Note: the PDK is modified. The flow below ran on ASAP7 with modified .lib files, in which the cells' delays, pin capacitances and power were randomly rescaled. The results are therefore not those of the original ASAP7. The other PDK files (.lef, .gds, wire RC) are unchanged.

--- config.mk ---
export PLATFORM = asap7
export DESIGN_NAME = fp32_divider
export DESIGN_NICKNAME = d
export VERILOG_FILES = /design/src/rtl/fp32_pkg.sv /design/src/rtl/fp32_div_step.sv /design/src/rtl/fp32_divider.sv
export SDC_FILE = /design/constraint.sdc
export NUM_CORES = 1
export LEC_CHECK = 0
export BUFFER_PORTS_ARGS = -buffer_cell BUFx2_ASAP7_75t_R
export CAP_MARGIN = 20
export CORE_MARGIN = 1.5
export CORE_UTILIZATION = 50
export CORNER = WC
export CTS_CLUSTER_DIAMETER = 20
export CTS_CLUSTER_SIZE = 10
export DETAILED_ROUTE_END_ITERATION = 10
export GPL_TIMING_DRIVEN = 1
export PLACE_DENSITY_LB_ADDON = 0.08
export SLEW_MARGIN = 5
export SYNTH_ARGS = -nofsm -noshare
export SYNTH_HDL_FRONTEND = slang
export SYNTH_HIERARCHICAL = 1
export SYNTH_MINIMUM_KEEP_SIZE = 0
export SYNTH_SLANG_ARGS = --single-unit
export WC_NLDM_LIB_FILES = /design/modified/asap7sc7p5t_AO_RVT_SS_nldm_211120.lib /design/modified/asap7sc7p5t_INVBUF_RVT_SS_nldm_220122.lib /design/modified/asap7sc7p5t_OA_RVT_SS_nldm_211120.lib /design/modified/asap7sc7p5t_SIMPLE_RVT_SS_nldm_211120.lib /design/modified/asap7sc7p5t_SEQ_RVT_SS_nldm_220123.lib
--- constraint.sdc ---
# times in ps, capacitances in fF
create_clock -name clk -period 670 [get_ports clk]
set_input_delay 0 -clock clk [delete_from_list [all_inputs] [get_ports clk]]
set_output_delay 0 -clock clk [all_outputs]
set_load 10 [all_outputs]
--- src/rtl/fp32_pkg.sv ---
// Shared FP32 constants, rounding-mode codes, divider FSM encoding and operand classifiers.
// The Multiplier imports the same package.
package fp32_pkg;

  localparam int          EXP_BIAS = 127;
  localparam logic [7:0]  EXP_MAX  = 8'hFF;
  localparam logic [31:0] QNAN     = 32'h7FC00000;

  localparam logic [1:0] RM_POS_INF = 2'b00;
  localparam logic [1:0] RM_NEG_INF = 2'b01;
  localparam logic [1:0] RM_NEAREST = 2'b10;
  localparam logic [1:0] RM_ZERO    = 2'b11;

  typedef enum logic [2:0] {
    ST_IDLE,
    ST_UNPACK,
    ST_DIVIDE,
    ST_ROUND,
    ST_DONE
  } div_state_t;

  function automatic logic is_nan(input logic [31:0] x);
    return (x[30:23] == EXP_MAX) && (x[22:0] != 23'd0);
  endfunction

  function automatic logic is_inf(input logic [31:0] x);
    return (x[30:23] == EXP_MAX) && (x[22:0] == 23'd0);
  endfunction

  // Denormals carry exponent 0 and are treated as zero.
  function automatic logic is_zero(input logic [31:0] x);
    return x[30:23] == 8'd0;
  endfunction

endpackage

--- src/rtl/fp32_div_step.sv ---
// One restoring division step: subtract the divisor from the partial remainder,
// keep the difference when non-negative, then shift for the next quotient bit.
module fp32_div_step (
  input  logic [24:0] rem_in,
  input  logic [23:0] divisor,
  output logic [24:0] rem_out,
  output logic        q_bit
);

  logic signed [25:0] diff;

  assign diff  = $signed({1'b0, rem_in}) - $signed({2'b00, divisor});
  assign q_bit = ~diff[25];
  // rem_in < 2*divisor, so both the difference and a failed trial fit in 24 bits before the shift.
  assign rem_out = q_bit ? {diff[23:0], 1'b0} : {rem_in[23:0], 1'b0};

endmodule

--- src/rtl/fp32_divider.sv ---
// Sequential FP32 divider, resultDiv = A / B, restoring radix-2 mantissa division
// with STEPS_PER_CYCLE quotient bits per clock and valid/ready on both sides.
module fp32_divider
  import fp32_pkg::*;
#(
  parameter int STEPS_PER_CYCLE = 1
) (
  input  logic        clk,
  input  logic        rst_n,
  input  logic        in_valid,
  output logic        in_ready,
  input  logic [31:0] A,
  input  logic [31:0] B,
  input  logic [1:0]  round_mode,
  output logic        out_valid,
  input  logic        out_ready,
  output logic [31:0] resultDiv,
  output logic        errorDiv,
  output logic        overflowDiv
);

  localparam int DIV_CYCLES = 26 / STEPS_PER_CYCLE;
  localparam logic signed [9:0] BIAS_S = 10'(EXP_BIAS);

  function automatic logic round_inc(input logic [1:0] rm, input logic sign,
                                     input logic lsb, input logic guard,
                                     input logic rnd, input logic sticky);
    logic inexact;
    inexact = guard | rnd | sticky;
    case (rm)
      RM_POS_INF: return !sign && inexact;
      RM_NEG_INF: return sign && inexact;
      RM_NEAREST: return guard && (rnd || sticky || lsb);
      RM_ZERO:    return 1'b0;
      default:    return 1'b0;
    endcase
  endfunction

  // Returns {overflow, packed result}; underflow flushes to signed zero.
  function automatic logic [32:0] saturate_pack(input logic sign,
                                                input logic signed [9:0] exp,
                                                input logic [22:0] frac);
    if (exp >= 10'sd255)
      return {1'b1, sign, EXP_MAX, 23'd0};
    else if (exp <= 10'sd0)
      return {1'b0, sign, 31'd0};
    else
      return {1'b0, sign, exp[7:0], frac};
  endfunction

  div_state_t         state;
  logic [31:0]        a_p0, b_p0;
  logic [1:0]         rm_p0;
  logic               sign_p0;
  logic [23:0]        m2_p1;
  logic [24:0]        rem_p1;
  logic [25:0]        quo_p1;
  logic signed [9:0]  exp_p1;
  logic [4:0]         cnt_p1;

  // Unpack stage: implicit leading one and biased exponent difference.
  logic [23:0]        m1_u, m2_u;
  logic signed [9:0]  exp_u;

  always_comb begin
    m1_u  = {1'b1, a_p0[22:0]};
    m2_u  = {1'b1, b_p0[22:0]};
    exp_u = $signed({2'b00, a_p0[30:23]}) - $signed({2'b00, b_p0[30:23]}) + BIAS_S;
  end

  // Divide stage: STEPS_PER_CYCLE restoring steps chained in series.
  logic [24:0]                rem_chain [0:STEPS_PER_CYCLE];
  logic [STEPS_PER_CYCLE-1:0] q_chain;

  assign rem_chain[0] = rem_p1;

  for (genvar g = 0; g < STEPS_PER_CYCLE; g++) begin : g_step
    fp32_div_step u_step (
      .rem_in  (rem_chain[g]),
      .divisor (m2_p1),
      .rem_out (rem_chain[g+1]),
      .q_bit   (q_chain[STEPS_PER_CYCLE-1-g])
    );
  end

  // Round stage: quo_p1 = 24 mantissa bits, guard, round; remainder gives sticky.
  logic               inc_p2;
  logic [24:0]        mant_sum_p2;
  logic [22:0]        frac_p2;
  logic signed [9:0]  exp_p2;
  logic [32:0]        packed_p2;

  always_comb begin
    inc_p2      = round_inc(rm_p0, sign_p0, quo_p1[2], quo_p1[1], quo_p1[0], |rem_p1);
    mant_sum_p2 = {1'b0, quo_p1[25:2]} + {24'd0, inc_p2};
    if (mant_sum_p2[24]) begin
      frac_p2 = mant_sum_p2[23:1];
      exp_p2  = exp_p1 + 10'sd1;
    end else begin
      frac_p2 = mant_sum_p2[22:0];
      exp_p2  = exp_p1;
    end
    packed_p2 = saturate_pack(sign_p0, exp_p2, frac_p2);
  end

  always_ff @(posedge clk or negedge rst_n) begin
    if (!rst_n) begin
      state       <= ST_IDLE;
      in_ready    <= 1'b1;
      out_valid   <= 1'b0;
      resultDiv   <= '0;
      errorDiv    <= 1'b0;
      overflowDiv <= 1'b0;
      a_p0        <= '0;
      b_p0        <= '0;
      rm_p0       <= '0;
      sign_p0     <= 1'b0;
      m2_p1       <= '0;
      rem_p1      <= '0;
      quo_p1      <= '0;
      exp_p1      <= '0;
      cnt_p1      <= '0;
    end else begin
      case (state)
        ST_IDLE: begin
          if (in_valid) begin
            a_p0     <= A;
            b_p0     <= B;
            rm_p0    <= round_mode;
            sign_p0  <= A[31] ^ B[31];
            in_ready <= 1'b0;
            state    <= ST_UNPACK;
          end
        end
        ST_UNPACK: begin
          state       <= ST_DONE;
          errorDiv    <= 1'b0;
          overflowDiv <= 1'b0;
          if (is_nan(a_p0)) begin
            resultDiv <= a_p0;
            errorDiv  <= 1'b1;
          end else if (is_nan(b_p0)) begin
            resultDiv <= b_p0;
            errorDiv  <= 1'b1;
          end else if ((is_zero(a_p0) && is_zero(b_p0)) || (is_inf(a_p0) && is_inf(b_p0))) begin
            resultDiv <= {sign_p0, QNAN[30:0]};
            errorDiv  <= 1'b1;
          end else if (is_inf(a_p0)) begin
            resultDiv <= {sign_p0, EXP_MAX, 23'd0};
          end else if (is_inf(b_p0)) begin
            resultDiv <= {sign_p0, 31'd0};
          end else if (is_zero(b_p0)) begin
            resultDiv <= {sign_p0, EXP_MAX, 23'd0};
            errorDiv  <= 1'b1;
          end else if (is_zero(a_p0)) begin
            resultDiv <= {sign_p0, 31'd0};
          end else begin
            state  <= ST_DIVIDE;
            m2_p1  <= m2_u;
            quo_p1 <= '0;
            cnt_p1 <= 5'(DIV_CYCLES - 1);
            // Pre-scaling the dividend keeps the quotient in [1,2) so its first bit is always 1.
            if (m1_u < m2_u) begin
              rem_p1 <= {m1_u, 1'b0};
              exp_p1 <= exp_u - 10'sd1;
            end else begin
              rem_p1 <= {1'b0, m1_u};
              exp_p1 <= exp_u;
            end
          end
        end
        ST_DIVIDE: begin
          rem_p1 <= rem_chain[STEPS_PER_CYCLE];
          quo_p1 <= {quo_p1[25-STEPS_PER_CYCLE:0], q_chain};
          if (cnt_p1 == 5'd0)
            state <= ST_ROUND;
          else
            cnt_p1 <= cnt_p1 - 5'd1;
        end
        ST_ROUND: begin
          resultDiv   <= packed_p2[31:0];
          overflowDiv <= packed_p2[32];
          errorDiv    <= 1'b0;
          out_valid   <= 1'b1;
          state       <= ST_DONE;
        end
        ST_DONE: begin
          // Special cases arrive here with out_valid low; it rises one cycle later.
          if (out_valid && out_ready) begin
            out_valid <= 1'b0;
            in_ready  <= 1'b1;
            state     <= ST_IDLE;
          end else begin
            out_valid <= 1'b1;
          end
        end
        default: state <= ST_IDLE;
      endcase
    end
  end

endmodule

--- asap7_excerpts/config.mk ---
# Excerpt of asap7/config.mk
# The design's config.mk overrides what is set with ?=.
export DONT_USE_CELLS          = *x1p*_ASAP7* *xp*_ASAP7*
export DONT_USE_CELLS          += SDF* ICG*
export MIN_ROUTING_LAYER       ?= M2
export MIN_CLK_ROUTING_LAYER   ?= M4
export MAX_ROUTING_LAYER       ?= M7
--- asap7_excerpts/tech.lef ---
# Excerpt of asap7/lef/asap7_tech_1x_201209.lef
LAYER M1
  TYPE ROUTING ;
  DIRECTION VERTICAL ;
  PITCH 0.036 ;
  WIDTH 0.018 ;
END M1
LAYER M2
  TYPE ROUTING ;
  DIRECTION HORIZONTAL ;
  WIDTH 0.018 ;
  PITCH 0.045 0.036 ;
END M2
LAYER M3
  TYPE ROUTING ;
  DIRECTION VERTICAL ;
  PITCH 0.036 ;
  WIDTH 0.018 ;
END M3
LAYER M4
  TYPE ROUTING ;
  DIRECTION HORIZONTAL ;
  PITCH 0.048 ;
  WIDTH 0.024 ;
END M4
LAYER M5
  TYPE ROUTING ;
  DIRECTION VERTICAL ;
  PITCH 0.048 ;
  WIDTH 0.024 ;
END M5
LAYER M6
  TYPE ROUTING ;
  DIRECTION HORIZONTAL ;
  PITCH 0.064 ;
  WIDTH 0.032 ;
END M6
LAYER M7
  TYPE ROUTING ;
  DIRECTION VERTICAL ;
  PITCH 0.064 ;
  WIDTH 0.032 ;
  TYPE ROUTING ;
  DIRECTION VERTICAL ;
END M7
# Excerpt of asap7/lef/asap7sc7p5t_28_R_1x_220121a.lef
SITE asap7sc7p5t
  CLASS CORE ;
  SIZE 0.054 BY 0.270 ;
END asap7sc7p5t
--- asap7_excerpts/setRC.tcl ---
# Excerpt of asap7/setRC.tcl
# kohm/um and fF/um, for estimates until the routed wires are extracted.
set_layer_rc -layer M2 -resistance 4.62311E-02 -capacitance 1.84542E-01
set_layer_rc -layer M3 -resistance 3.63251E-02 -capacitance 1.53955E-01
set_layer_rc -layer M4 -resistance 2.03083E-02 -capacitance 1.89434E-01
set_layer_rc -layer M5 -resistance 1.93005E-02 -capacitance 1.71593E-01
set_layer_rc -layer M6 -resistance 1.18619E-02 -capacitance 1.76146E-01
set_layer_rc -layer M7 -resistance 1.25311E-02 -capacitance 1.47030E-01
set_wire_rc -signal -resistance 3.23151E-02 -capacitance 1.73323E-01
set_wire_rc -clock -resistance 5.13971E-02 -capacitance 1.44549E-01
--- asap7_excerpts/modified/cells.lib ---
/* modified .lib: these are not the original PDK's values */
/* An excerpt, not the whole library; the values are the modified ones that the flow read. Cells:
   for some kinds of gate, the type with the most instances after synthesis of the first run. Some
   cells of the worst setup path after synthesis of the first run are included. Some of that path's
   arcs have their delay table, with only the index points near the path's slews and loads. Of an
   arc's conditions, only those that set its delay on the path are kept. Further tables are
   examples, with their first few index points only. Units and nominal conditions, the same in each
   file, are given once. Everything else is left out. */
/* /design/modified/asap7sc7p5t_AO_RVT_SS_nldm_211120.lib (modified) */
library (asap7sc7p5t_AO_RVT_SS_nldm_211120) {
  delay_model : table_lookup;
  capacitive_load_unit (1,ff);
  leakage_power_unit : "1pW";
  time_unit : "1ps";
  voltage_unit : "1V";
  nom_voltage : 0.63;
  lu_table_template (delay_template_7x7_x1) {
    variable_1 : input_net_transition;
    variable_2 : total_output_net_capacitance;
  }
  power_lut_template (power_template_7x7_x1) {
    variable_1 : input_transition_time;
    variable_2 : total_output_net_capacitance;
  }
  cell (AO21x1_ASAP7_75t_R) {
    area : 0.08748;
    leakage_power () {
      value : 1547.7;
    }
    pin (Y) {
      direction : output;
      function : "(A1 * A2) + (B)";
      internal_power () {
        related_pin : "B";
        when : "(!A1 * !A2)";
        rise_power (power_template_7x7_x1) {
          index_1 ("5, 10, 20");
          index_2 ("0.72, 1.44, 2.88");
          values ( \
            "0.146144, 0.150939, 0.154602", \
            "0.141911, 0.146891, 0.150901", \
            "0.134128, 0.138534, 0.143523" \
          );
        }
      }
    }
    pin (A1) {
      direction : input;
      capacitance : 0.473346;
      rise_capacitance : 0.473346;
      fall_capacitance : 0.466495;
    }
    pin (A2) {
      direction : input;
      capacitance : 0.485992;
      rise_capacitance : 0.485773;
      fall_capacitance : 0.485992;
    }
    pin (B) {
      direction : input;
      capacitance : 0.48681;
      rise_capacitance : 0.483314;
      fall_capacitance : 0.48681;
    }
  }
  cell (AOI21x1_ASAP7_75t_R) {
    area : 0.11664;
    pin (Y) {
      direction : output;
      function : "(!A1 * !B) + (!A2 * !B)";
      timing () {
        related_pin : "B";
        timing_sense : negative_unate;
        timing_type : combinational;
        when : "(A1 * !A2)";
        cell_rise (delay_template_7x7_x1) {
          index_1 ("5, 10, 20");
          index_2 ("0.36, 0.72");
          values ( \
            "7.5097, 8.93614", \
            "8.28012, 9.72639", \
            "10.0692, 11.4927" \
          );
        }
      }
    }
    pin (A1) {
      direction : input;
      capacitance : 0.947094;
      rise_capacitance : 0.939145;
      fall_capacitance : 0.947094;
    }
    pin (A2) {
      direction : input;
      capacitance : 0.814524;
      rise_capacitance : 0.814524;
      fall_capacitance : 0.812455;
    }
    pin (B) {
      direction : input;
      capacitance : 0.981042;
      rise_capacitance : 0.981042;
      fall_capacitance : 0.979101;
    }
  }
}
/* /design/modified/asap7sc7p5t_INVBUF_RVT_SS_nldm_220122.lib (modified) */
library (asap7sc7p5t_INVBUF_RVT_SS_nldm_211120) {
  lu_table_template (delay_template_7x7_x1) {
    variable_1 : input_net_transition;
    variable_2 : total_output_net_capacitance;
  }
  cell (BUFx2_ASAP7_75t_R) {
    area : 0.0729;
    leakage_power () {
      value : 1772.75;
    }
    pin (Y) {
      direction : output;
      function : "A";
      timing () {
        related_pin : "A";
        timing_sense : positive_unate;
        timing_type : combinational;
        cell_rise (delay_template_7x7_x1) {
          index_1 ("5, 10, 20");
          index_2 ("1.44, 2.88");
          values ( \
            "23.919, 29.1107", \
            "25.7781, 30.9931", \
            "29.2991, 34.467" \
          );
        }
      }
    }
    pin (A) {
      direction : input;
      capacitance : 0.430525;
      rise_capacitance : 0.430525;
      fall_capacitance : 0.430419;
    }
  }
  cell (INVx1_ASAP7_75t_R) {
    area : 0.04374;
    leakage_power () {
      value : 452.581;
    }
    pin (Y) {
      direction : output;
      function : "!A";
      timing () {
        related_pin : "A";
        timing_sense : negative_unate;
        timing_type : combinational;
        cell_rise (delay_template_7x7_x1) {
          index_1 ("5, 10, 20, 40, 80");
          index_2 ("0.72, 1.44, 2.88");
          values ( \
            "7.45202, 10.9675, 17.909", \
            "8.77913, 12.3188, 19.2683", \
            "11.4075, 15.0216, 21.9867", \
            "15.1258, 20.1197, 27.6793", \
            "20.0474, 27.0011, 37.443" \
          );
        }
      }
    }
    pin (A) {
      direction : input;
      capacitance : 0.567191;
      rise_capacitance : 0.567191;
      fall_capacitance : 0.56655;
    }
  }
}
/* /design/modified/asap7sc7p5t_OA_RVT_SS_nldm_211120.lib (modified) */
library (asap7sc7p5t_OA_RVT_SS_nldm_211120) {
  lu_table_template (delay_template_7x7_x1) {
    variable_1 : input_net_transition;
    variable_2 : total_output_net_capacitance;
  }
  cell (OAI21x1_ASAP7_75t_R) {
    area : 0.11664;
    leakage_power () {
      value : 1756.47;
    }
    pin (Y) {
      direction : output;
      function : "(!A1 * !A2) + (!B)";
      timing () {
        related_pin : "A1";
        timing_sense : negative_unate;
        timing_type : combinational;
        cell_rise (delay_template_7x7_x1) {
          index_1 ("5, 10");
          index_2 ("0.72, 1.44");
          values ( \
            "11.6363, 15.237", \
            "12.7226, 16.3062" \
          );
        }
      }
    }
    pin (A1) {
      direction : input;
      capacitance : 1.0488;
      rise_capacitance : 1.0488;
      fall_capacitance : 1.03885;
    }
    pin (A2) {
      direction : input;
      capacitance : 0.891854;
      rise_capacitance : 0.891854;
      fall_capacitance : 0.889949;
    }
    pin (B) {
      direction : input;
      capacitance : 1.19091;
      rise_capacitance : 1.18997;
      fall_capacitance : 1.19091;
    }
  }
}
/* /design/modified/asap7sc7p5t_SIMPLE_RVT_SS_nldm_211120.lib (modified) */
library (asap7sc7p5t_SIMPLE_RVT_SS_nldm_211120) {
  lu_table_template (delay_template_7x7_x1) {
    variable_1 : input_net_transition;
    variable_2 : total_output_net_capacitance;
  }
  power_lut_template (power_template_7x7_x1) {
    variable_1 : input_transition_time;
    variable_2 : total_output_net_capacitance;
  }
  cell (AND2x2_ASAP7_75t_R) {
    area : 0.08748;
    leakage_power () {
      value : 2393.97;
    }
    pin (Y) {
      direction : output;
      function : "(A * B)";
      internal_power () {
        related_pin : "B";
        rise_power (power_template_7x7_x1) {
          index_1 ("5, 10");
          index_2 ("1.44, 2.88, 5.76");
          values ( \
            "0.197164, 0.205755, 0.213385", \
            "0.194753, 0.202775, 0.210613" \
          );
        }
      }
    }
    pin (A) {
      direction : input;
      capacitance : 0.380372;
      rise_capacitance : 0.380372;
      fall_capacitance : 0.371581;
    }
    pin (B) {
      direction : input;
      capacitance : 0.41683;
      rise_capacitance : 0.416405;
      fall_capacitance : 0.41683;
    }
  }
  cell (AND3x1_ASAP7_75t_R) {
    area : 0.08748;
    pin (Y) {
      direction : output;
      function : "(A * B * C)";
      timing () {
        related_pin : "A";
        timing_sense : positive_unate;
        timing_type : combinational;
        cell_fall (delay_template_7x7_x1) {
          index_1 ("10, 20, 40, 80");
          index_2 ("0.72, 1.44");
          values ( \
            "20.5963, 24.2189", \
            "23.7832, 27.4957", \
            "29.3199, 33.1518", \
            "36.2844, 40.3319" \
          );
        }
      }
    }
    pin (A) {
      direction : input;
      capacitance : 0.466368;
      rise_capacitance : 0.464989;
      fall_capacitance : 0.466368;
    }
    pin (B) {
      direction : input;
      capacitance : 0.434463;
      rise_capacitance : 0.434463;
      fall_capacitance : 0.426686;
    }
    pin (C) {
      direction : input;
      capacitance : 0.433792;
      rise_capacitance : 0.433792;
      fall_capacitance : 0.424512;
    }
  }
  cell (FAx1_ASAP7_75t_R) {
    area : 0.20412;
    pin (CON) {
      direction : output;
      function : "(!A * !B) + (!A * !CI) + (!B * !CI)";
      timing () {
        related_pin : "CI";
        timing_sense : negative_unate;
        timing_type : combinational;
        when : "(!A * B)";
        cell_rise (delay_template_7x7_x1) {
          index_1 ("10, 20, 40");
          index_2 ("0.72, 1.44, 2.88");
          values ( \
            "21.1032, 27.9552, 41.3206", \
            "23.0493, 29.9064, 43.3388", \
            "27.4745, 34.2292, 47.7981" \
          );
        }
      }
    }
    pin (SN) {
      direction : output;
      function : "(A * B * !CI) + (A * !B * CI) + (!A * B * CI) + (!A * !B * !CI)";
    }
    pin (A) {
      direction : input;
      capacitance : 1.78231;
      rise_capacitance : 1.78231;
      fall_capacitance : 1.77881;
    }
    pin (B) {
      direction : input;
      capacitance : 1.95016;
      rise_capacitance : 1.94908;
      fall_capacitance : 1.95016;
    }
    pin (CI) {
      direction : input;
      capacitance : 1.47987;
      rise_capacitance : 1.47499;
      fall_capacitance : 1.47987;
    }
  }
  cell (MAJx2_ASAP7_75t_R) {
    area : 0.13122;
    leakage_power () {
      value : 1452.95;
    }
    pin (Y) {
      direction : output;
      function : "(A * B) + (A * C) + (B * C)";
    }
    pin (A) {
      direction : input;
      capacitance : 0.589233;
      rise_capacitance : 0.58893;
      fall_capacitance : 0.589233;
    }
    pin (B) {
      direction : input;
      capacitance : 1.109;
      rise_capacitance : 1.1001;
      fall_capacitance : 1.109;
    }
    pin (C) {
      direction : input;
      capacitance : 0.935578;
      rise_capacitance : 0.935578;
      fall_capacitance : 0.933769;
    }
  }
  cell (NAND2x1_ASAP7_75t_R) {
    area : 0.08748;
    leakage_power () {
      value : 1030.1;
    }
    pin (Y) {
      direction : output;
      function : "(!A) + (!B)";
      timing () {
        related_pin : "B";
        timing_sense : negative_unate;
        timing_type : combinational;
        cell_fall (delay_template_7x7_x1) {
          index_1 ("10, 20, 40, 80, 160");
          index_2 ("1.44, 2.88");
          values ( \
            "7.93195, 11.5546", \
            "9.87308, 13.4934", \
            "12.9164, 17.4373", \
            "16.7973, 23.0487", \
            "21.6781, 30.2637" \
          );
        }
      }
    }
    pin (A) {
      direction : input;
      capacitance : 0.813911;
      rise_capacitance : 0.813911;
      fall_capacitance : 0.78533;
    }
    pin (B) {
      direction : input;
      capacitance : 0.813511;
      rise_capacitance : 0.81343;
      fall_capacitance : 0.813511;
    }
  }
  cell (NOR2x1_ASAP7_75t_R) {
    area : 0.08748;
    leakage_power () {
      value : 1230.8;
    }
    pin (Y) {
      direction : output;
      function : "(!A * !B)";
      timing () {
        related_pin : "A";
        timing_sense : negative_unate;
        timing_type : combinational;
        cell_rise (delay_template_7x7_x1) {
          index_1 ("5, 10");
          index_2 ("0.72, 1.44");
          values ( \
            "13.5264, 18.037", \
            "15.1095, 19.6536" \
          );
        }
      }
    }
    pin (A) {
      direction : input;
      capacitance : 1.00602;
      rise_capacitance : 0.977008;
      fall_capacitance : 1.00602;
    }
    pin (B) {
      direction : input;
      capacitance : 1.02255;
      rise_capacitance : 1.02255;
      fall_capacitance : 1.02071;
    }
  }
  cell (OR3x1_ASAP7_75t_R) {
    area : 0.08748;
    leakage_power () {
      value : 697.009;
    }
    pin (Y) {
      direction : output;
      function : "(A) + (B) + (C)";
      timing () {
        related_pin : "C";
        timing_sense : positive_unate;
        timing_type : combinational;
        cell_fall (delay_template_7x7_x1) {
          index_1 ("10, 20");
          index_2 ("0.72, 1.44, 2.88");
          values ( \
            "43.3975, 48.8164, 57.684", \
            "45.364, 50.7746, 59.6224" \
          );
        }
      }
    }
    pin (A) {
      direction : input;
      capacitance : 0.466802;
      rise_capacitance : 0.466802;
      fall_capacitance : 0.466173;
    }
    pin (B) {
      direction : input;
      capacitance : 0.434268;
      rise_capacitance : 0.428663;
      fall_capacitance : 0.434268;
    }
    pin (C) {
      direction : input;
      capacitance : 0.43471;
      rise_capacitance : 0.427116;
      fall_capacitance : 0.43471;
    }
  }
  cell (TIEHIx1_ASAP7_75t_R) {
    area : 0.04374;
    leakage_power () {
      value : 1.17366;
    }
    pin (H) {
      direction : output;
      function : "1";
    }
  }
  cell (XNOR2x2_ASAP7_75t_R) {
    area : 0.16038;
    leakage_power () {
      value : 1672.78;
    }
    pin (Y) {
      direction : output;
      function : "(A * B) + (!A * !B)";
      timing () {
        related_pin : "A";
        timing_sense : positive_unate;
        timing_type : combinational;
        when : "B";
        cell_rise (delay_template_7x7_x1) {
          index_1 ("5, 10, 20");
          index_2 ("1.44, 2.88");
          values ( \
            "23.2026, 27.4847", \
            "24.1656, 28.4491", \
            "26.0634, 30.3391" \
          );
        }
      }
    }
    pin (A) {
      direction : input;
      capacitance : 0.902191;
      rise_capacitance : 0.901377;
      fall_capacitance : 0.902191;
    }
    pin (B) {
      direction : input;
      capacitance : 0.858791;
      rise_capacitance : 0.858791;
      fall_capacitance : 0.773648;
    }
  }
}
/* /design/modified/asap7sc7p5t_SEQ_RVT_SS_nldm_220123.lib (modified) */
library (asap7sc7p5t_SEQ_RVT_SS_nldm_220123) {
  lu_table_template (delay_template_7x7) {
    variable_1 : input_net_transition;
    variable_2 : total_output_net_capacitance;
  }
  power_lut_template (passive_power_template_7x1) {
    variable_1 : input_transition_time;
  }
  cell (DFFASRHQNx1_ASAP7_75t_R) {
    area : 0.37908;
    leakage_power () {
      value : 3483.82;
    }
    pin (QN) {
      direction : output;
      function : "IQN";
      timing () {
        related_pin : "CLK";
        timing_sense : non_unate;
        timing_type : rising_edge;
        cell_fall (delay_template_7x7) {
          index_1 ("5, 10");
          index_2 ("2.88, 5.76, 11.52");
          values ( \
            "92.4657, 110.755, 139.828", \
            "94.1175, 112.395, 141.499" \
          );
        }
      }
    }
    pin (CLK) {
      direction : input;
      capacitance : 0.399263;
      rise_capacitance : 0.399263;
      fall_capacitance : 0.398724;
      internal_power () {
        when : "(!D * !RESETN * !SETN * !QN)";
        rise_power (passive_power_template_7x1) {
          index_1 ("5, 10");
          values ( \
            "0.405432, 0.402429" \
          );
        }
      }
    }
    pin (D) {
      direction : input;
      capacitance : 0.485586;
      rise_capacitance : 0.485586;
      fall_capacitance : 0.479958;
    }
    pin (RESETN) {
      direction : input;
      capacitance : 0.647703;
      rise_capacitance : 0.647703;
      fall_capacitance : 0.644981;
    }
    pin (SETN) {
      direction : input;
      capacitance : 0.944297;
      rise_capacitance : 0.944297;
      fall_capacitance : 0.943828;
    }
    ff (IQN,IQNN) {
      clear : "!SETN";
      clocked_on : "CLK";
      next_state : "!D";
      preset : "!RESETN";
    }
  }
}
(results with the modified .lib)
[Use of the excerpt's cells after synthesis of the first run]
Instances and area
  DFFASRHQNx1: number 196, area 74.300 µm²
  INVx1: number 174, area 7.611 µm²
  AO21x1: number 148, area 12.947 µm²
  AND2x2: number 116, area 10.148 µm²
  BUFx2: number 95, area 6.926 µm²
  NOR2x1: number 83, area 7.261 µm²
  NAND2x1: number 65, area 5.686 µm²
  OR3x1: number 58, area 5.074 µm²
  XNOR2x2: number 55, area 8.821 µm²
  AND3x1: number 43, area 3.762 µm²
  OAI21x1: number 40, area 4.666 µm²
  MAJx2: number 22, area 2.887 µm²
  AOI21x1: number 20, area 2.333 µm²
  FAx1: number 10, area 2.041 µm²
  TIEHIx1: number 1, area 0.044 µm²
  types not in the excerpt (30): number 384, area 53.392 µm²
  total: number 1510, area 207.896 µm²

[Cell delays on the worst setup path before layout of the first run]
No wires, ideal clock.
Launch
  path type: reg2reg
  launch clock arrival: 0.0 ps
Arc by arc
  DFFASRHQNx1: pins CLK->QN, edge in and out rise->fall, input transition 0.0 ps, fanout 5, output load 3.28 fF, arc delay 93.4 ps, arrival at the output 93.4 ps
  INVx1: pins A->Y, edge in and out fall->rise, input transition 56.9 ps, fanout 2, output load 1.23 fF, arc delay 21.3 ps, arrival at the output 114.7 ps
  NAND2x1: pins B->Y, edge in and out rise->fall, input transition 25.2 ps, fanout 1, output load 1.48 fF, arc delay 10.8 ps, arrival at the output 125.5 ps
  FAx1: pins CI->CON, edge in and out fall->rise, input transition 12.3 ps, fanout 1, output load 1.47 fF, arc delay 28.7 ps, arrival at the output 154.2 ps
  FAx1: pins CI->CON, edge in and out rise->fall, input transition 58.7 ps, fanout 1, output load 1.48 fF, arc delay 31.9 ps, arrival at the output 186.1 ps
  FAx1: pins CI->CON, edge in and out fall->rise, input transition 38.6 ps, fanout 1, output load 0.57 fF, arc delay 25.7 ps, arrival at the output 211.8 ps
  INVx1: pins A->Y, edge in and out rise->fall, input transition 42.7 ps, fanout 1, output load 1.48 fF, arc delay 18.3 ps, arrival at the output 230.1 ps
  FAx1: pins CI->SN, edge in and out fall->rise, input transition 19.0 ps, fanout 3, output load 1.89 fF, arc delay 62.7 ps, arrival at the output 292.9 ps
  AND3x1: pins C->Y, edge in and out rise->rise, input transition 77.7 ps, fanout 6, output load 3.64 fF, arc delay 63.8 ps, arrival at the output 356.6 ps
  NAND2x1: pins B->Y, edge in and out rise->fall, input transition 56.4 ps, fanout 3, output load 2.11 fF, arc delay 16.9 ps, arrival at the output 373.6 ps
  OR3x1: pins C->Y, edge in and out fall->fall, input transition 19.6 ps, fanout 4, output load 1.65 fF, arc delay 52.0 ps, arrival at the output 425.5 ps
  AND2x2: pins A->Y, edge in and out fall->fall, input transition 29.0 ps, fanout 3, output load 1.37 fF, arc delay 35.3 ps, arrival at the output 460.9 ps
  AND4x1: pins D->Y, edge in and out fall->fall, input transition 14.3 ps, fanout 1, output load 0.57 fF, arc delay 24.1 ps, arrival at the output 484.9 ps
  INVx1: pins A->Y, edge in and out fall->rise, input transition 12.1 ps, fanout 1, output load 1.47 fF, arc delay 13.1 ps, arrival at the output 498.0 ps
  FAx1: pins CI->SN, edge in and out rise->fall, input transition 18.8 ps, fanout 1, output load 0.47 fF, arc delay 37.6 ps, arrival at the output 535.6 ps
  AND3x1: pins A->Y, edge in and out fall->fall, input transition 26.3 ps, fanout 1, output load 0.98 fF, arc delay 26.9 ps, arrival at the output 562.4 ps
  AOI21x1: pins B->Y, edge in and out fall->rise, input transition 14.2 ps, fanout 1, output load 0.49 fF, arc delay 9.5 ps, arrival at the output 572.0 ps
End of the path
  arrival time: 572.0 ps
  data required time: 639.5 ps
  setup slack: 67.6 ps

(results with the modified .lib)
==> impl.org, run 1 <==
** Outcome
- Outcome :: finished, violations left
- Failing checks :: negative hold slack

** CTS
- TritonCTS built the clock tree.
- In this run the clock root is driven by a BUFx4_ASAP7_75t_R.
- Clock latency at the later pin of the worst-skew pair :: ~120 ps
- Number of levels the H-tree was split into :: 4
- The clock passes through at most 2 buffers.
- CTS clk-pin slew, worst paths :: 25 ps
- The tree built by TritonCTS fans out to 196 sinks.
- Clock tree synthesis inserted a total of 17 buffers.

** Power
- Clock network fraction of design power :: 7.3%
- Max rail drop VDD :: 0.004203 V
- Net switching is 32.60% of the power.
- Total net switching power :: 977.2 uW
- Cell internal power was estimated by the tool at 2.018 mW.
- P per Cell Area :: 11830 nW/um^2
- Sequential cells burn 30.1% of the power.
- In this run the static leakage power is 2217 nW.
- Part of the power in combinational logic :: 62.6%

** Worst setup path
- Crit path arrival time :: 731 ps
- Worst setup slack for register-to-register paths :: about 33 ps
- Slowest Stage Delay on Critical Path :: 109 ps
- The worst setup path is captured at a flop.
- Tracing the worst setup path back leads to its startpoint at b_p0[24].
- For the worst flop-to-flop path, the logic depth is 15.
- Capturing point of the worst reg2reg path :: exp_p1[8]
- Worst endpoint required time :: ~760 ps
- Setup Crit Path Kind :: reg2reg
- Together, buffers and inverters on the worst path number 3.
- Critical Path Slowest Stage Cell :: DFFASRHQNx1_ASAP7_75t_R
- Crit-path max FO :: 5
- Critical Path Source Type :: flop
- Worst reg2reg startpoint :: b_p0[24]
- On the critical path the largest part of the delay comes from adder cells.
- Cell breakdown of the critical path :: FAx1 -> FAx1 -> FAx1 -> INVx1 -> FAx1 -> FAx1 -> INVx1 -> FAx1 -> OR3x1 -> AND2x2 -> AND4x1 -> INVx1 -> FAx1 -> AND3x1 -> AOI21x1
- In this design, the critical path's most frequently occurring cell is FAx1_ASAP7_75t_R.

** Timing
- After layout, the worst path uses 95.13% of the clock period.
- Count of endpoints failing hold in the final timing report :: 1
- The count of pins over their slew limit came to 0.
- Worst hold margin :: -0.8418 ps
- Setup violations, final :: 0
- Period minus WS final :: ~640 ps
- Worst setup slack after layout :: ~33 ps
- Measured against its own limit, the worst slew margin works out to 17.06%.
- Total negative slack for setup checks :: 0 ps
- Worst setup skew after layout :: 7.744 ps
- Based on the critical path, the design can be clocked at up to 1.569 GHz.
- Setup repair after global routing left no endpoint under its margin.
- For the pin with the worst max-slew slack, the measured transition is 265.4 ps.

** Yosys
- Yosys reg bits :: 196
- Warnings, synthesis :: 33
- Post-synthesis average cell area :: 0.1377 sq um
- The synthesized netlist contains 45 unique library cells.
- For this run, the register share of the synthesized area comes to between 30% and 40%.
- Synthesis handed over a netlist of 1510 instances.
- Post-synthesis instance area :: around 210 sq um

** Floorplan
- Initial standard-cell utilization of the core :: 50.43%
- Std cell rows :: 75
- Measured along the x axis, the die boundary spans 23.39 um.
- During I/O placement, the number of pins put on the boundary was 106.
- The core region is 412.3 sq um.
- Area of the die :: about 550 sq um
- DIE HEIGHT :: 23.39 um

** Job
- Max-cap violations in this run came to 0.

** Min path
- Class of the worst hold path :: in2async

** Placed design
- DPL Wire Length :: about 3.7 mm
- The count of buffers added on input and output ports is between 100 and 150.
- Counting tap cells, the placed design contains a total of 1889 instances.
- Placer congestion estimate :: 0.5797
- Timing analysis after detailed placement gives a worst setup slack of ~39 ps.

** Global route
- Remaining global-route overflow :: 0
- Wire length of the first global-routing pass :: a little over 8 mm
- The via count of the first global-routing pass was 15.21k.
- Maximum number of pins on one net before global-route repair :: 85
- Global routing consumed, over all layers together, 11.63% of the routing resources.

** Layout
- At the end of the flow, the number of nets in the layout was 2187.
- The post-route netlist has 40.90% of its cells at a drive strength greater than 1.
- Signed area change from the synthesized netlist to the final layout :: 21.94%
- ANT cells :: 0
- The finished layout holds 2270 standard cells, fillers aside.

** Route
- Wires add up to 5.350 mm.
- Routed len/inst :: 2.357 um
- The detail route stage leaves a number of antenna-violating nets equal to 0.
- Number of detailed-routing iterations run before antenna repair :: 4
- Number of design-rule violations left by the first detailed-router iteration :: approximately 360
- Post-route DRC :: 0
- Via count :: 16.66k
- Using the TritonRoute via totals, the vias-per-cell ratio works out to 7.339.
==> through the flow <==
stage | total power, mW | utilization (%) | area (sq um) | hold WS [ps]
2_1_floorplan | 2.520 | - | 216.4 | -38.13
3_3_place_gp | 2.664 | 54.16 | 223.3 | 19.10
3_5_place_dp | 2.671 | 54.16 | 223.3 | 18.48
4_1_cts | 2.982 | 61.45 | 253.3 | 2.518
5_1_grt | 3.084 | 61.49 | 253.5 | 0.2956
6_report | 2.998 | 61.49 | 253.5 | -0.8418
==> repair_timing <==
item	in CTS	in global routing
endpoints found under the setup margin	0	1
setup buffers	0	2
hold buffers	347	0
hold endpoints to repair	267	0
==> worst max path at each step <==
stage                 to  slack, ps  cells after the start
3_5_place_dp   exp_p1[8]         39                     14
4_1_cts        exp_p1[8]         34                     15
5_1_grt        exp_p1[8]          3                     15
6_report       exp_p1[8]         33                     15
3_3_place_gp   exp_p1[8]         55                     15
2_1_floorplan  exp_p1[8]         68                     16
==> state kept, by name, summed over array words and instances, names as in the netlist <==
signal,flops
sign_p0,1
b_p0,32
resultDiv,32
a_p0,32
in_ready,1
state,3
overflowDiv,1
errorDiv,1
quo_p1,26
out_valid,1
rem_p1,25
m2_p1,24
exp_p1,10
cnt_p1,5
rm_p0,2
==> power groups by stage <==
stage / Sequential (mW) / Clock (mW) / Combinational [mW]
floorplan: 0.855 / 0 / 1.66
global placement: 0.911 / 0 / 1.75
detailed placement: 0.909 / 0 / 1.76
CTS: 0.900 / 0.219 / 1.86
global route: 0.909 / 0.228 / 1.95
finish: 0.902 / 0.219 / 1.88
==> kinds of logic after synthesis <==
group | after synthesis | share of synthesized area (%)
and+or+nand+nor | 505 | 22.76
AOI/OAI and AO/OA | 391 | 23.12
buffers and inverters | 283 | 8.051
DFF | 196 | 35.74
xor gates and xnor gates | 101 | 7.918
adders and majority gates | 32 | 2.370
other | 2 | 0.04208
==> metal layers <==
metal / part of all wire, % / routed length (um) / vias up / GRT usage [%]
M1: - / - / 6100 / -
M2: 37 / 1987 / 9452 / 26.57
M3: 52 / 2789 / 1016 / 24.93
M4: 8.6 / 460 / 91 / 2.782
M5: 2.1 / 113 / 0 / 2.122
M6: 0 / 0 / 0 / 0
M7: 0 / 0 / - / 0
==> synthesized netlist by cell type (all sizes together) <==
library cell  number  share of area (%)
MAJ               22                1.4
OAI21             40                2.2
OA22              12               0.84
AND2             120                5.2
OAI22             21                1.5
AO221             16                1.1
NAND2             65                2.7
OA31               3               0.32
DFFASRHQN        196                 36
NAND3              4               0.31
AO21             148                6.2
AOI22             10               0.70
XOR2              29                2.2
AOI221             3               0.29
XNOR2             72                5.7
OR5                8               0.45
INV              175                3.7
AO31              27                3.0
AO211              1               0.11
OR2               21               0.88
NOR2              83                3.5
AND4              53                2.6
AOI211            29                2.4
TIEHI              1              0.021
AO32               1              0.056
NOR3              14                1.1
AOI21             20                1.1
OR4               33                1.6
OA211             14               0.79
AO22               7               0.44
OA21              39                1.9
AND3              43                1.8
FA                10               0.98
AND5               3               0.17
BUF              108                4.4
OR3               58                2.4
TIELO              1              0.021
==> cells in the final DEF (no fill, tap or decap), types with 43 or more instances in the layout <==
master / netlist / layout
AND2x2_ASAP7_75t_R: 116 / 116
AND3x1_ASAP7_75t_R: 43 / 43
AND4x1_ASAP7_75t_R: 53 / 53
AO21x1_ASAP7_75t_R: 148 / 148
BUFx2_ASAP7_75t_R: 95 / 451
DFFASRHQNx1_ASAP7_75t_R: 196 / 196
INVx1_ASAP7_75t_R: 174 / 174
NAND2x1_ASAP7_75t_R: 65 / 65
NOR2x1_ASAP7_75t_R: 83 / 83
OR3x1_ASAP7_75t_R: 58 / 58
TIEHIx1_ASAP7_75t_R: 1 / 196
XNOR2x2_ASAP7_75t_R: 55 / 55
==> tightest hold or removal path: stages <==
cell and delay (ps):
BUFx2_ASAP7_75t_R 19, BUFx2_ASAP7_75t_R 22, BUFx2_ASAP7_75t_R 23, BUFx8_ASAP7_75t_R 28, BUFx2_ASAP7_75t_R 28, BUFx6f_ASAP7_75t_R 43
==> cell type report <==
type / instances / area, sq um
fill: 2129 / 158.7
multi-input combinational: 1029 / 116.8
sequential: 196 / 74.30
timing repair buffer: 491 / 37.06
tie: 197 / 8.617
inverter: 175 / 7.684
tap: 150 / 4.374
clock buffer: 21 / 3.791
clock inverter: 11 / 0.9040
Power figures use the tool's default switching activity.
==> run 2, diff against run 1 <==
--- a/config.mk
+++ b/config.mk
@@ -8,7 +8,7 @@
 export BUFFER_PORTS_ARGS = -buffer_cell BUFx2_ASAP7_75t_R
 export CAP_MARGIN = 20
 export CORE_MARGIN = 1.5
-export CORE_UTILIZATION = 50
+export CORE_UTILIZATION = 42
 export CORNER = WC
 export CTS_CLUSTER_DIAMETER = 20
 export CTS_CLUSTER_SIZE = 10
(results with the modified .lib)
==> run 2 against run 1 <==
The flow now finishes without violations. Flip-flop and latch count stayed put. Die area is 17% higher. Clock power is 35% higher. Critical endpoint unchanged.
==> impl.org, run 2 (synthesis results as in run 1) <==
** Route
- Number of detailed-routing iterations run before antenna repair :: 4 (unchanged)
- The antenna violation net count after detailed routing is 0 (unchanged).
- The number of design-rule violations left by the first detailed-router iteration came to 275 (-24%).
- The routed length on M4 came to 368 um (-20%).
- Routed len/inst :: 2.396 um (+1.7%)
- The M2 layer wirelength in the final routing is 2.177 mm (+9.6%).
- Amount of wire on M3 after detailed routing :: 2.656 mm (-4.8%)
- The total vias in the final route was 15.99k (-4.0%).
- The via density per instance came to 7.212 (-1.7%).
- The total routed wirelength is 5.312 mm (-0.71%).
- The DRC violation count after routing was 0 (unchanged).

** CTS
- Post-CTS setup buffer count :: 0 (unchanged)
- The maximum clock path buffer count was 2 (unchanged).
- Hold-fix buffers at CTS :: 279 (-20%)
- Total CTS buffers :: 17 (unchanged)
- The clock transition at the register clock pins on the worst setup and hold paths after CTS came to 20 ps (-5 ps).
- The H-tree level count was 4 (unchanged).
- Cell chosen for the clock root :: BUFx8_ASAP7_75t_R
- Clock tree from TritonCTS :: built
- The CTS sink count is 196 (unchanged).
- The clock latency on the worst-skew pair came to 111 ps (-12 ps).

** Placed design
- Dpl cell area :: 224.2 sq um (+0.43%)
- Post-placement setup slack :: 40.65 ps (+1.312 ps)
- Buffers on Ports :: 105 (unchanged)
- The half-perimeter wire length after placement was 3.851 mm (+5.0%).
- The global placer's final weighted congestion is 0.5692 (-1.8%).

** Power
- P per Cell Area :: 12200 nW/um^2 (+3.2%)
- Max rail drop VDD :: 0.003507 V (-17%)
- Leakage power total :: 2217 nW (about the same)

** Floorplan
- Core Box Area :: 485.4 sq um (+18%)
- Width of the chip :: 25.25 um (+7.9%)
- The effective utilization at floorplan was 42.83% (-7.6 points).
- The height of the die is 25.25 um (+7.9%).
- Number of top-level pins :: 106 (unchanged)
- The number of rows created at floorplan came to 81 (+8.0%).
- Area of the die :: 637.5 sq um (+17%)

** Timing
- The tightest slew margin relative to the limit came to 33.72% (+17 points).
- The setup TNS after final layout came to 0 ps (unchanged).
- Max-slew violation count :: 0 (unchanged)
- The final critical delay including setup and external delays came to 639.8 ps (+2.433 ps).
- Max Clock Freq :: 1.563 GHz (-0.38%)
- The worst-case setup margin in the final layout came to 30.22 ps (-2.433 ps).
- Count of endpoints failing hold in the final timing report :: 0 (-1)
- The final clock period utilization by the worst path came to 95.49% (+0.36 points).
- Setup violations, final :: 0 (unchanged)
- Worst setup skew after layout :: 9.597 ps (+1.853 ps)
- The transition time of the tightest slew-check pin was 212.1 ps (-53.32 ps).
- Setup repair after global routing left no endpoint under its margin.

** Worst setup path
- The largest fanout on the critical path was 6 (+1).
- The worst setup path is of the reg2reg kind.
- The number of buffers and inverters on the critical path was 2 (-1).
- Slowest Stage Delay on Critical Path :: 111 ps (+2 ps)
- Traced cell by cell, the critical path runs through FAx1 -> FAx1 -> FAx1 -> INVx1 -> FAx1 -> AND3x1 -> NAND2x1 -> OR3x1 -> AND2x2 -> AND4x1 -> INVx1 -> FAx1 -> AND3x1 -> AOI21x1.
- For this design, the slowest cell found on the critical path is DFFASRHQNx1_ASAP7_75t_R.
- Crit path arrival time :: 717 ps (-14 ps)
- Critical Path End Type :: flop
- Worst endpoint required time :: 748 ps (-16 ps)
- Critical Path Source Type :: flop
- Counting stages on the worst path, the most repeated cell is FAx1_ASAP7_75t_R.
- Cell family contributing the most delay on the critical path :: simple AND/OR/NAND/NOR gates

** Global route
- Via count of the first global-routing pass :: 14.63k (-3.8%)
- The remaining global-route overflow is 0 (unchanged).
- Maximum number of pins on one net before global-route repair :: 75 (-12%)
- Wire length of the first global-routing pass :: 8.116 mm (-1.8%)
- The overall global routing resource usage was 10.01% (-1.6 points).

** Layout
- Leading registers by flop count :: a_p0: 32 flops, b_p0: 32 flops, resultDiv: 32 flops
- Fraction of layout instances using a drive strength above 1 :: 39.03% (-1.9 points)
- Most common cell after layout, fill and taps aside :: BUFx2_ASAP7_75t_R
- The top cell types in the final layout, fill and taps aside, are BUFx2_ASAP7_75t_R, DFFASRHQNx1_ASAP7_75t_R, TIEHIx1_ASAP7_75t_R.
- The final-stage net count came to 2122 (-3.0%).
- Relative to the synthesized area, the layout overhead comes to 20.92%.
- Post-route design area :: 251.4 sq um (-0.83%)
- The total inserted antenna cells came to 0 (unchanged).
- The number of fill cells is 2491 (+17%).

** Job
- Number of max-cap violations :: 0 (unchanged)

** Outcome
- The flow ran to the end, and the final reports show no timing, DRC or antenna violations.

** Min path
- The path class of the tightest hold or removal check is in2async.
run 2: final timing paths:
kind / slack (ps) / end / start / depth (start not counted)
worst min-delay path: 4 / m2_p1[8] / rst_n / 5
worst min register to register: 67 / resultDiv[30] / resultDiv[30] / 1
worst max register to register: 30 / exp_p1[8] / b_p0[24] / 14
min in group clk: 9 / b_p0[15] / B[15] / 6
worst max-delay path: 30 / exp_p1[8] / b_p0[24] / 14
max in group asynchronous: 578 / a_p0[27] / rst_n / 5
run 2: final cells by class:
class	instances	area, sq um	share of cell area (%)
multi-input combinational	1029	116.8	46.45
sequential	196	74.30	29.56
timing repair buffer	426	32.57	12.96
tie	197	8.617	3.428
inverter	175	7.684	3.056
clock buffer	19	5.540	2.204
tap	162	4.724	1.879
clock inverter	13	1.181	0.4698
run 2: per-layer routing:
layer  vias up  global-route usage [%]  share of wire, %
M1        5975                       -                 -
M2        9143                   23.92                41
M3         772                   20.82                50
M4          96                   2.099               6.9
M5           2                   1.913               2.1
M6           0                       0                 0
M7           -                       0                 0
run 2: power breakdown:
group / internal [mW] / switching [mW]
clock: 0.186 / 0.109
sequential: 0.773 / 0.132
combinational: 1.12 / 0.748
total: 2.08 / 0.989
run 2: worst reg2reg max path, delay by kind of cell (launching register included):
family	cells	stage delay, ps
flip-flops	1	111
AND/OR/NAND/NOR	6	234
adder cells (fa/ha/maj)	5	219
buffers and inverters	2	33
AO/OA/AOI/OAI	1	10
run 2: per-stage QoR:
step | total power [mW] | hold WS (ps) | utilization [%] | std cells
2_1_floorplan | 2.520 | -38.13 | - | 1705
4_1_cts | 3.069 | 0.7866 | 51.79 | 2217
3_5_place_dp | 2.684 | 24.17 | 46.20 | 1906
6_report | 3.067 | 4.037 | 51.79 | 2217
3_3_place_gp | 2.680 | 24.06 | 46.20 | 1906
5_1_grt | 3.161 | 2.672 | 51.79 | 2217
==> run 3, diff against run 2 <==
--- a/config.mk
+++ b/config.mk
@@ -8,11 +8,12 @@
 export BUFFER_PORTS_ARGS = -buffer_cell BUFx2_ASAP7_75t_R
 export CAP_MARGIN = 20
 export CORE_MARGIN = 1.5
-export CORE_UTILIZATION = 42
+export CORE_UTILIZATION = 39
 export CORNER = WC
 export CTS_CLUSTER_DIAMETER = 20
 export CTS_CLUSTER_SIZE = 10
 export DETAILED_ROUTE_END_ITERATION = 10
+export GPL_ROUTABILITY_DRIVEN = 0
 export GPL_TIMING_DRIVEN = 1
 export PLACE_DENSITY_LB_ADDON = 0.08
 export SLEW_MARGIN = 5
==> constraint.sdc (replaced) <==
# times in ps, capacitances in fF
create_clock -name clk -period 670 [get_ports clk]
set_input_delay 134 -clock clk [delete_from_list [all_inputs] [get_ports clk]]
set_output_delay 134 -clock clk [all_outputs]
set_load 10 [all_outputs]
(results with the modified .lib)
==> run 3 against run 2 <==
Combinational power decreased by 4%. Setup slack gained 20 ps. Register-to-register slack improved by 20 ps. Total power is 2.8% lower. Critical path depth rose by 2. Die area is 6.8% higher. Cell count shrank 12%. Global-route usage shrank 0.68 points. Sequential power shrank 0.7%. Sequential share of layout area grew 2.5 points. Hold slack improved by 24 ps. Via count fell by 7.6%. Critical path type unchanged. Largest power group unchanged.
==> impl.org, run 3 (synthesis results as in run 1) <==
** Outcome
- Outcome :: complete, no violations

** Power
- Power share of the sequential group :: 30.1% (+0.6 points)
- Max rail drop VDD :: 0.003211 V (-8.4%)
- Part of the power in combinational logic :: 60.0% (-0.9 points)
- Switching part of the total power :: 32.53% (+0.29 points)
- Leakage power total :: 1964 nW (-11%)
- Total net switching power :: 970.3 uW (-1.9%)
- P per Cell Area :: 12880 nW/um^2 (+5.6%)
- The clock share of power was 9.8% (+0.2 points).
- Internal Dissipation :: 2.010 mW (-3.2%)

** Global route
- Wire length of the first global-routing pass :: 7.826 mm (-3.6%)
- M4 demand-to-capacity share in global routing :: 2.303% (+0.20 points)
- GRT Util Overall :: 9.334% (-0.68 points)
- M2 Use GR :: 22.51% (-1.4 points)
- Top Usage Layer GRT :: M2
- Maximum number of pins on one net before global-route repair :: 71 (-5.3%)
- M3 demand-to-capacity share in global routing :: 18.79% (-2.0 points)
- Remaining global-route overflow :: 0 (unchanged)
- The via count of the first global-routing pass came to 13.09k (-10%).

** Route
- The M3 routed wirelength came to 2.598 mm (-2.2%).
- The routed length on M4 came to 371 um (+0.82%).
- The total vias in the final route was 14.78k (-7.6%).
- Post-DR vias/cell :: 7.571 (+5.0%)
- Number of detailed-routing iterations run before antenna repair :: 4 (unchanged)
- The M2 layer wirelength in the final routing was 2.181 mm (+0.18%).
- The detail-routed net length per standard cell is 2.690 um (+12%).
- The DRC violation count after routing was 0 (unchanged).
- The antenna violation net count after detailed routing was 0 (unchanged).
- DRT Wirelength :: 5.251 mm (-1.1%)
- The number of design-rule violations left by the first detailed-router iteration was 296 (+7.6%).

** CTS
- The clock transition at the register clock pins on the worst setup and hold paths after CTS came to 19 ps (about the same).
- Clock latency at the later pin of the worst-skew pair :: 111 ps (about the same)
- Number of levels the H-tree was split into :: 4 (unchanged)
- Gates resized during post-CTS repair numbered 0.
- The number of buffers created by CTS is 17 (unchanged).
- The maximum clock path buffer count was 2 (unchanged).
- The hold buffer count at cts was 0 (-100%).
- Post-CTS setup buffer count :: 0 (unchanged)
- The CTS sink count was 196 (unchanged).
- Cell chosen for the clock root :: BUFx8_ASAP7_75t_R
- TritonCTS built the clock tree.

** Timing
- The achievable clock frequency came to 1.612 GHz (+3.2%).
- Max-slew violation count :: 0 (unchanged)
- Count of endpoints failing hold in the final timing report :: 0 (unchanged)
- The tightest slew margin relative to the limit was 33.26% (-0.47 points).
- Setup repair after global routing left no endpoint under its margin.
- The largest clock skew in the final design was 10.07 ps (+0.4697 ps).
- The transition time of the tightest slew-check pin was 213.6 ps (+1.493 ps).
- The final critical delay including setup and external delays came to 620.2 ps (-19.60 ps).
- The final-layout worst hold slack was 28.00 ps (+23.96 ps).
- Total negative slack for setup checks :: 0 ps (unchanged)
- Setup violations, final :: 0 (unchanged)
- Final clock period utilization by the worst path :: 92.57% (-2.9 points)

** Min path
- The path class of the tightest hold or removal check is in2async.

** Layout
- Final net count :: 1849 (-13%)
- The area of the multi-input gates came to 116.8 sq um (unchanged).
- The number of fill cells is 2766 (+11%).
- Fraction of layout instances using a drive strength above 1 :: 29.69% (-9.3 points)
- The final core utilization came to 43.77% (-8.0 points).
- The final non-filler cell total is 1952 (-12%).
- Relative to the synthesized area, the layout overhead comes to 11.40%.
- The largest registers in the layout are a_p0: 32 flops, b_p0: 32 flops, resultDiv: 32 flops.
- Leading cell types in the layout, fill and taps excluded :: DFFASRHQNx1_ASAP7_75t_R, TIEHIx1_ASAP7_75t_R, INVx1_ASAP7_75t_R
- The total inserted antenna cells was 0 (unchanged).
- Seq. cell area :: 74.30 sq um (unchanged)

** Placed design
- The half-perimeter wire length after placement is 3.996 mm (+3.8%).
- The number of buffer cells added on primary ports was 105 (unchanged).
- The number of placed cells counting well taps is 1920 (+0.73%).

** Worst setup path
- STA classifies the critical path endpoint as a flop.
- Crit path arrival time :: 697 ps (-20 ps)
- The data required time of the worst path came to 747 ps (about the same).
- Worst setup slack for register-to-register paths :: 50 ps (+20 ps)
- The length in cells of the worst reg-to-reg path was 16 (+2).
- STA classifies the critical path startpoint as a flop.
- The worst register-to-register path begins at b_p0[23].
- Capturing point of the worst reg2reg path :: exp_p1[8]
- Crit-path max FO :: 6 (unchanged)
- By startpoint and endpoint, the worst setup path is classified as reg2reg.

** Floorplan
- The width of the die was 26.09 um (+3.3%).
- The height of the die was 26.09 um (+3.3%).
- Std cell rows :: 85 (+4.9%)
- Initial standard-cell utilization of the core :: 39.29% (-3.5 points)
- The area of the die came to 680.6 sq um (+6.8%).
- Core Box Area :: 529.2 sq um (+9.0%)
- The I/O pin total came to 106 (unchanged).

** Job
- The total of max-cap violations was 0 (unchanged).
run 3: cell types whose count changed in the layout (fill, tap and decap cells not counted), sizes merged:
cell and change:
BUF -268, INV -5
run 3: power groups by stage:
stage,clock (mW),combinational (mW),sequential [mW]
5_1_grt,0.308,1.86,0.907
3_3_place_gp,0,1.78,0.909
6_report,0.294,1.79,0.899
4_1_cts,0.299,1.79,0.900
2_1_floorplan,0,1.66,0.855
3_5_place_dp,0,1.79,0.908
run 3: worst max-delay path: stages (launching register included):
cell and delay, ps:
DFFASRHQNx1_ASAP7_75t_R 82, INVx1_ASAP7_75t_R 19, NAND2x1_ASAP7_75t_R 10, FAx1_ASAP7_75t_R 30, FAx1_ASAP7_75t_R 32, FAx1_ASAP7_75t_R 26
INVx1_ASAP7_75t_R 19, FAx1_ASAP7_75t_R 69, AND3x1_ASAP7_75t_R 69, NAND2x1_ASAP7_75t_R 19, OR3x1_ASAP7_75t_R 56, AND2x2_ASAP7_75t_R 38
AND4x1_ASAP7_75t_R 25, INVx1_ASAP7_75t_R 14, FAx1_ASAP7_75t_R 40, AND3x1_ASAP7_75t_R 28, AOI21x1_ASAP7_75t_R 10
run 3: per-layer routing:
layer  part of all wire, %  up-vias
M7                       0        -
M6                       0        0
M5                     1.9        0
M4                     7.1       81
M3                      49      654
M2                      42     8614
M1                       -     5429
run 3: cell type report:
class                           instances  share of cell area, %
Timing Repair Buffer                  153                  5.464
Clock buffer                           24                  2.606
Tie cell                              197                  3.720
Clock inverter                          8                 0.2518
Inverter                              175                  3.318
Sequential cell                       196                  32.08
Tap cell                              170                  2.140
Multi-Input combinational cell       1029                  50.42
run 3: worst max path at each step:
stage               startpoint   endpoint  slack [ps]
finish                b_p0[23]  exp_p1[8]          50
global route          b_p0[23]  exp_p1[8]          24
CTS                   b_p0[23]  exp_p1[8]          54
detailed placement    b_p0[23]  exp_p1[8]          61
global placement      b_p0[23]  exp_p1[8]          69
floorplan             b_p0[23]  exp_p1[8]          68
run 3: stage by stage:
| stage | setup slack, ps | instance area (sq um) | total power, mW |
|---|---|---|---|
| final | 49.81 | 231.6 | 2.983 |
| after global routing | 23.93 | 231.6 | 3.079 |
| after CTS | 53.77 | 231.6 | 2.993 |
| after detailed placement | 61.48 | 225.0 | 2.696 |
| after global placement | 68.93 | 225.0 | 2.694 |
| after floorplan | 67.57 | 216.4 | 2.520 |
